$ cat src/rtl/vector_rev_pipe.sv
// vector_rev_pipe: element/bit reversal transform in front of a 2-entry skid FIFO.
//
// The transform picked by `mode` is applied to `in_data` at acceptance, and the
// result is stored. A later change of `mode` therefore never alters a stored
// entry. The head entry drives `out_data` straight from a register. A second
// (skid) entry absorbs one extra accept while the output is stalled. `in_ready`
// is registered from the next occupancy, so it never depends combinationally on
// `out_ready`.
//
// Optional feature: define VECTOR_REV_PIPE_PARITY_EN to add `out_par`. It is the
// XOR of all bits of the stored result, and it travels with each entry.
module vector_rev_pipe #(
    parameter int WIDTH = 100,
    parameter int ELEM  = 1
) (
    input  logic             clk,
    input  logic             rst,
    input  logic             in_valid,
    output logic             in_ready,
    input  logic [WIDTH-1:0] in_data,
    input  logic [1:0]       mode,
    output logic             out_valid,
    input  logic             out_ready,
    output logic [WIDTH-1:0] out_data,
    output logic [15:0]      xfer_cnt
`ifdef VECTOR_REV_PIPE_PARITY_EN
    ,
    output logic             out_par
`endif
);

    localparam int NELEM = WIDTH / ELEM;

    // Reject geometries the element-reversal indexing cannot describe.
    if (WIDTH < 2 || ELEM < 1 || (WIDTH % ELEM) != 0) begin : g_bad_geometry
        $error("vector_rev_pipe: WIDTH must be >= 2 and a multiple of ELEM");
    end

    // Transform select, applied to the vector as it is accepted.
    function automatic logic [WIDTH-1:0] vec_xform(input logic [WIDTH-1:0] d,
                                                   input logic [1:0]       m);
        logic [WIDTH-1:0] r;
        r = d;
        case (m)
            2'b01: begin
                // Element order reversed, bits inside each element untouched.
                for (int k = 0; k < NELEM; k++) begin
                    for (int b = 0; b < ELEM; b++) begin
                        r[k*ELEM + b] = d[(NELEM-1-k)*ELEM + b];
                    end
                end
            end
            2'b10: begin
                // Bits reversed inside each element, element order kept.
                for (int k = 0; k < NELEM; k++) begin
                    for (int b = 0; b < ELEM; b++) begin
                        r[k*ELEM + b] = d[k*ELEM + (ELEM-1-b)];
                    end
                end
            end
            2'b11: begin
                for (int i = 0; i < WIDTH; i++) begin
                    r[i] = d[WIDTH-1-i];
                end
            end
            default: r = d;
        endcase
        return r;
    endfunction

    logic [1:0]       count;
    logic [1:0]       count_next;
    logic             push;
    logic             pop;
    logic             load_head;
    logic             load_skid;
    logic             shift_skid;
    logic [WIDTH-1:0] xf_data_p0;

    // ---- stage p0: accept handshake and transform of the incoming vector ----
    logic [WIDTH-1:0] head_data_p1;
    logic [WIDTH-1:0] skid_data_p1;
    logic             in_ready_r;
    logic [15:0]      cnt_r;

    assign xf_data_p0 = vec_xform(in_data, mode);
    assign push       = in_valid & in_ready_r;
    assign pop        = out_valid & out_ready;

    // Next occupancy plus the routing of the new entry into head or skid.
    always_comb begin
        count_next = count;
        load_head  = 1'b0;
        load_skid  = 1'b0;
        shift_skid = 1'b0;
        case ({push, pop})
            2'b10: begin
                count_next = count + 2'd1;
                if (count == 2'd0) begin
                    load_head = 1'b1;
                end else begin
                    load_skid = 1'b1;
                end
            end
            2'b01: begin
                count_next = count - 2'd1;
                if (count == 2'd2) begin
                    shift_skid = 1'b1;
                end
            end
            2'b11: begin
                // Push only happens below occupancy 2, so this is occupancy 1:
                // the new entry replaces the departing head.
                load_head = 1'b1;
            end
            default: ;
        endcase
    end

    // ---- stage p1: stored entries and control state ----
    // Occupancy, registered ready, and the output transfer counter.
    always_ff @(posedge clk) begin
        if (rst) begin
            count      <= 2'd0;
            in_ready_r <= 1'b0;
            cnt_r      <= 16'd0;
        end else begin
            count      <= count_next;
            in_ready_r <= (count_next < 2'd2);
            if (pop) begin
                cnt_r <= cnt_r + 16'd1;
            end
        end
    end

    // The head entry drives out_data and is cleared by reset.
    always_ff @(posedge clk) begin
        if (rst) begin
            head_data_p1 <= '0;
        end else if (load_head) begin
            head_data_p1 <= xf_data_p0;
        end else if (shift_skid) begin
            head_data_p1 <= skid_data_p1;
        end
    end

    // The skid entry is only read when occupancy says it is valid, so it has no reset.
    always_ff @(posedge clk) begin
        if (load_skid) begin
            skid_data_p1 <= xf_data_p0;
        end
    end

`ifdef VECTOR_REV_PIPE_PARITY_EN
    logic head_par_p1;
    logic skid_par_p1;

    // Parity of the head entry, computed from the transformed vector at accept.
    always_ff @(posedge clk) begin
        if (rst) begin
            head_par_p1 <= 1'b0;
        end else if (load_head) begin
            head_par_p1 <= ^xf_data_p0;
        end else if (shift_skid) begin
            head_par_p1 <= skid_par_p1;
        end
    end

    // Parity of the skid entry, captured together with its data.
    always_ff @(posedge clk) begin
        if (load_skid) begin
            skid_par_p1 <= ^xf_data_p0;
        end
    end

    assign out_par = head_par_p1;
`endif

    assign in_ready  = in_ready_r;
    assign out_valid = (count != 2'd0);
    assign out_data  = head_data_p1;
    assign xfer_cnt  = cnt_r;

endmodule

$ cat config.mk
export PLATFORM = asap7
export DESIGN_NAME = vector_rev_pipe
export DESIGN_NICKNAME = d
export VERILOG_FILES = /design/src/rtl/vector_rev_pipe.sv
export SDC_FILE = /design/constraint.sdc
export NUM_CORES = 1
export LEC_CHECK = 0
export BUFFER_PORTS_ARGS = -buffer_cell BUFx2_ASAP7_75t_R
export CORE_AREA = 1.5 1.5 19.8 20
export CORNER = TC
export CTS_CLUSTER_SIZE = 12
export DETAILED_ROUTE_END_ITERATION = 10
export DIE_AREA = 0 0 21.3 21.5
export GPL_TIMING_DRIVEN = 0
export PLACE_DENSITY = 0.78
export SLEW_MARGIN = 10
export SYNTH_ARGS = -nofsm -noshare
export SYNTH_HDL_FRONTEND = slang
export SYNTH_SLANG_ARGS = --single-unit
$ cat constraint.sdc
# times in ps, capacitances in fF
create_clock -name clk -period 690 [get_ports clk]
set_clock_uncertainty 15 [all_clocks]
set_input_delay 138 -clock clk [delete_from_list [all_inputs] [get_ports clk]]
set_output_delay 138 -clock clk [all_outputs]
set_load 1 [all_outputs]
==> run_results.csv <==
group,metric,value,unit
status,status,"finished, final reports clean",
cts,cts.clk_slew.worst_paths,15,ps
synth,yosys_warnings,1,
setup_path,cp_slowest_cell,"DFFHQNx1",
route,firstDrtPassIters,4,
setup_path,arrival,230,ps
cts,htree_levels,1,
floorplanning,dieArea,458.0,µm²
sta,rsz0062_at_grt,"no",
route,drt-initial-drc-count,151,
route,wl_m2,1548,µm
final_layout,fill_cells,1809,
cts,cts_hold_buf,0,
global_route,gr-usage-all-layers,9.960,%
placement,placed_area,185.3,µm²
min_path,hp-class,"in -> reg",
final_layout,n_antenna_cell,0,
route,wl_per_cell,2.261,µm
synth,netlist_area,165.3,µm²
min_path,min_to,"xfer_cnt[10]",
route,dr_total_vias,11880,
power_and_ir_drop,p_clk_share,29.9,%
final_layout,area_growth,16.26,%
floorplanning,core_area,335.1,µm²
global_route,grt_pass1_wl,5955,µm
setup_path,crit_required,537,ps
floorplanning,num_rows,68,
global_route,grt_pass1_vias,11450,
cts,cts_resized,0,
setup_path,r2r_start,"xfer_cnt[2]",
power_and_ir_drop,seqPwrFrac,49.8,%
final_layout,multi_input_area,88.49,µm²
sta,hold_violations,0,
cts,cts_num_sinks,219,
power_and_ir_drop,peakVddDrop,0.001831,V
cts,clock_latency,98,ps
cts,clockBufferDepth,3,
setup_path,path_max_fanout,5,
floorplanning,ios,224,
min_path,hp-start,"rst",
synth,ys_ff_latch,219,
sta,worst_slew_pin_slew,80.80,ps
power_and_ir_drop,power_density,5498,nW/µm²
power_and_ir_drop,p_leak,183.3,nW
min_path,worstHoldPathCells,2,
placement,port_buffers,220,
setup_path,critical_path.cell_chain,"AND2x2, INVx1, BUFx2",
cts,cts_root_buf,"BUFx4",
sta,maxSlewViolCount,0,
route,route.m3.wl,1768,µm
placement,dpl.hpwl,2905,µm
power_and_ir_drop,switching_power,266.2,µW
setup_path,r2r_setup_slack,380,ps
sta,period_minus_slack,383.5,ps
setup_path,reg2reg_depth,6,
global_route,grt-ovfl-total,0,
final_layout,layout_commonest_cell,"BUFx2",
setup_path,end_kind,"primary output",
synth,yosysSeqAreaShare,38.64,%
final_layout,nets,1667,
route,wl,3880,µm
setup_path,critPathBufInv,2,
route,final_antenna_net_count,0,
final_layout,seqCellArea,63.86,µm²
final_layout,utilization,57.34,%
final_layout,layout_common_cells,"BUFx2 (328), AND2x2 (308), DFFHQNx1 (219), OA21x2 (203), INVx1 (124)",
setup_path,rr_endpoint,"xfer_cnt[8]",
synth,netlist-cell-type-count,20,
sta,holdWs,46.66,ps
setup_path,start_kind,"flip-flop",
job,maxCapViolations,0,
power_and_ir_drop,switching_share,25.20,%
setup_path,critical_path.top_delay_family,"flip-flops",
synth,syn_avg_cell_area,0.1260,µm²
floorplanning,die_w,21.30,µm
synth,syn_inst,1312,
cts,cts_buffers,27,
sta,fin_crit_sh,55.58,%
setup_path,cpPeakStageDelay,64,ps
global_route,grt_start_max_net_pins,13,
sta,maxSlewHeadroom,74.75,%
route,drc,0,
floorplanning,fp.dieH,21.50,µm
sta,max_freq,2608,MHz
sta,setup_viol,0,
setup_path,critical_path_class,"reg -> out",
sta,finalSetupTns,0,ps
route,wl_m4,372,µm
floorplanning,start_util,49.32,%
final_layout,stdcell_area,192.2,µm²
placement,gp_congestion,0.5989,
cts,cts_tree,"done",
synth,synth_nets,1418,
power_and_ir_drop,pwr-share-comb,20.4,%
cts,post-cts-setup-buffers,0,
route,vias_per_cell,6.924,
final_layout,drive_gt1_share,56.52,%
power_and_ir_drop,power.internal,790.1,µW
[flip-flops by register name, indices dropped and copies added, names as in the netlist]
register	count
out_data	100
skid_data_p1	100
xfer_cnt	16
count	2
in_ready	1
[power by group through the flow]
stage	sequential [mW]	combinational, mW	clock [mW]
4_1_cts	0.526	0.216	0.318
3_5_place_dp	0.538	0.215	0
3_3_place_gp	0.537	0.213	0
2_1_floorplan	0.533	0.177	0
6_report	0.526	0.215	0.315
5_1_grt	0.529	0.227	0.331
[per-stage QoR]
stage          setup slack, ps  total power, mW  cells
4_1_cts                  301.5            1.060   1716
6_report                 306.5            1.057   1716
3_5_place_dp             282.8           0.7527   1668
5_1_grt                  291.4            1.086   1716
3_3_place_gp             286.3           0.7501   1668
2_1_floorplan            347.6           0.7095   1312
[worst max-delay path by stage]
stage,startpoint,endpoint,slack [ps],cells past startpoint
2_1_floorplan,out_ready,xfer_cnt[8],348,6
3_3_place_gp,out_ready,out_data[46],286,8
3_5_place_dp,out_ready,out_data[40],283,8
4_1_cts,count[0],out_valid,302,3
5_1_grt,count[0],out_valid,291,3
6_report,count[0],out_valid,307,3
[kinds of logic after synthesis]
group | count (synthesis) | synth area share [%]
and+or+nand+nor | 444 | 23.59
DFF | 219 | 38.64
buffers and inverters | 226 | 7.825
AOI/OAI and AO/OA | 415 | 29.17
xor gates and xnor gates | 8 | 0.7763
[cell usage after synthesis]
cell type,instances,area share [%]
AOI21x1,3,0.21
DFFHQNx1,219,39
NAND2x1,105,5.6
AND3x1,6,0.32
NOR2x1,2,0.11
OR4x1,7,0.43
XNOR2x2,8,0.78
AOI211x1,99,10
INVx1,124,3.3
AND3x2,1,0.062
OA21x2,203,13
BUFx6f,1,0.088
AO21x1,103,5.5
AND2x2,308,16
OR3x1,13,0.69
OA211x2,2,0.14
BUFx2,101,4.5
OAI21x1,5,0.35
OR2x2,1,0.053
OR5x1,1,0.071
[per-layer routing]
metal	share of wire [%]	GRT usage, %
M2	40	23.45
M3	46	19.33
M4	9.6	2.908
M5	4.9	2.969
M6	0	0
M7	0	0
[final cells by class]
class | instances | area share [%]
plain buffers | 102 | 3.908
clock buffers | 46 | 3.475
clock inverters | 2 | 0.09864
inverters | 124 | 2.823
multi-input cells | 867 | 46.05
flip-flops and latches | 219 | 33.23
well taps | 136 | 2.064
repair buffers | 220 | 8.347
(Power assumes the default switching activity.)
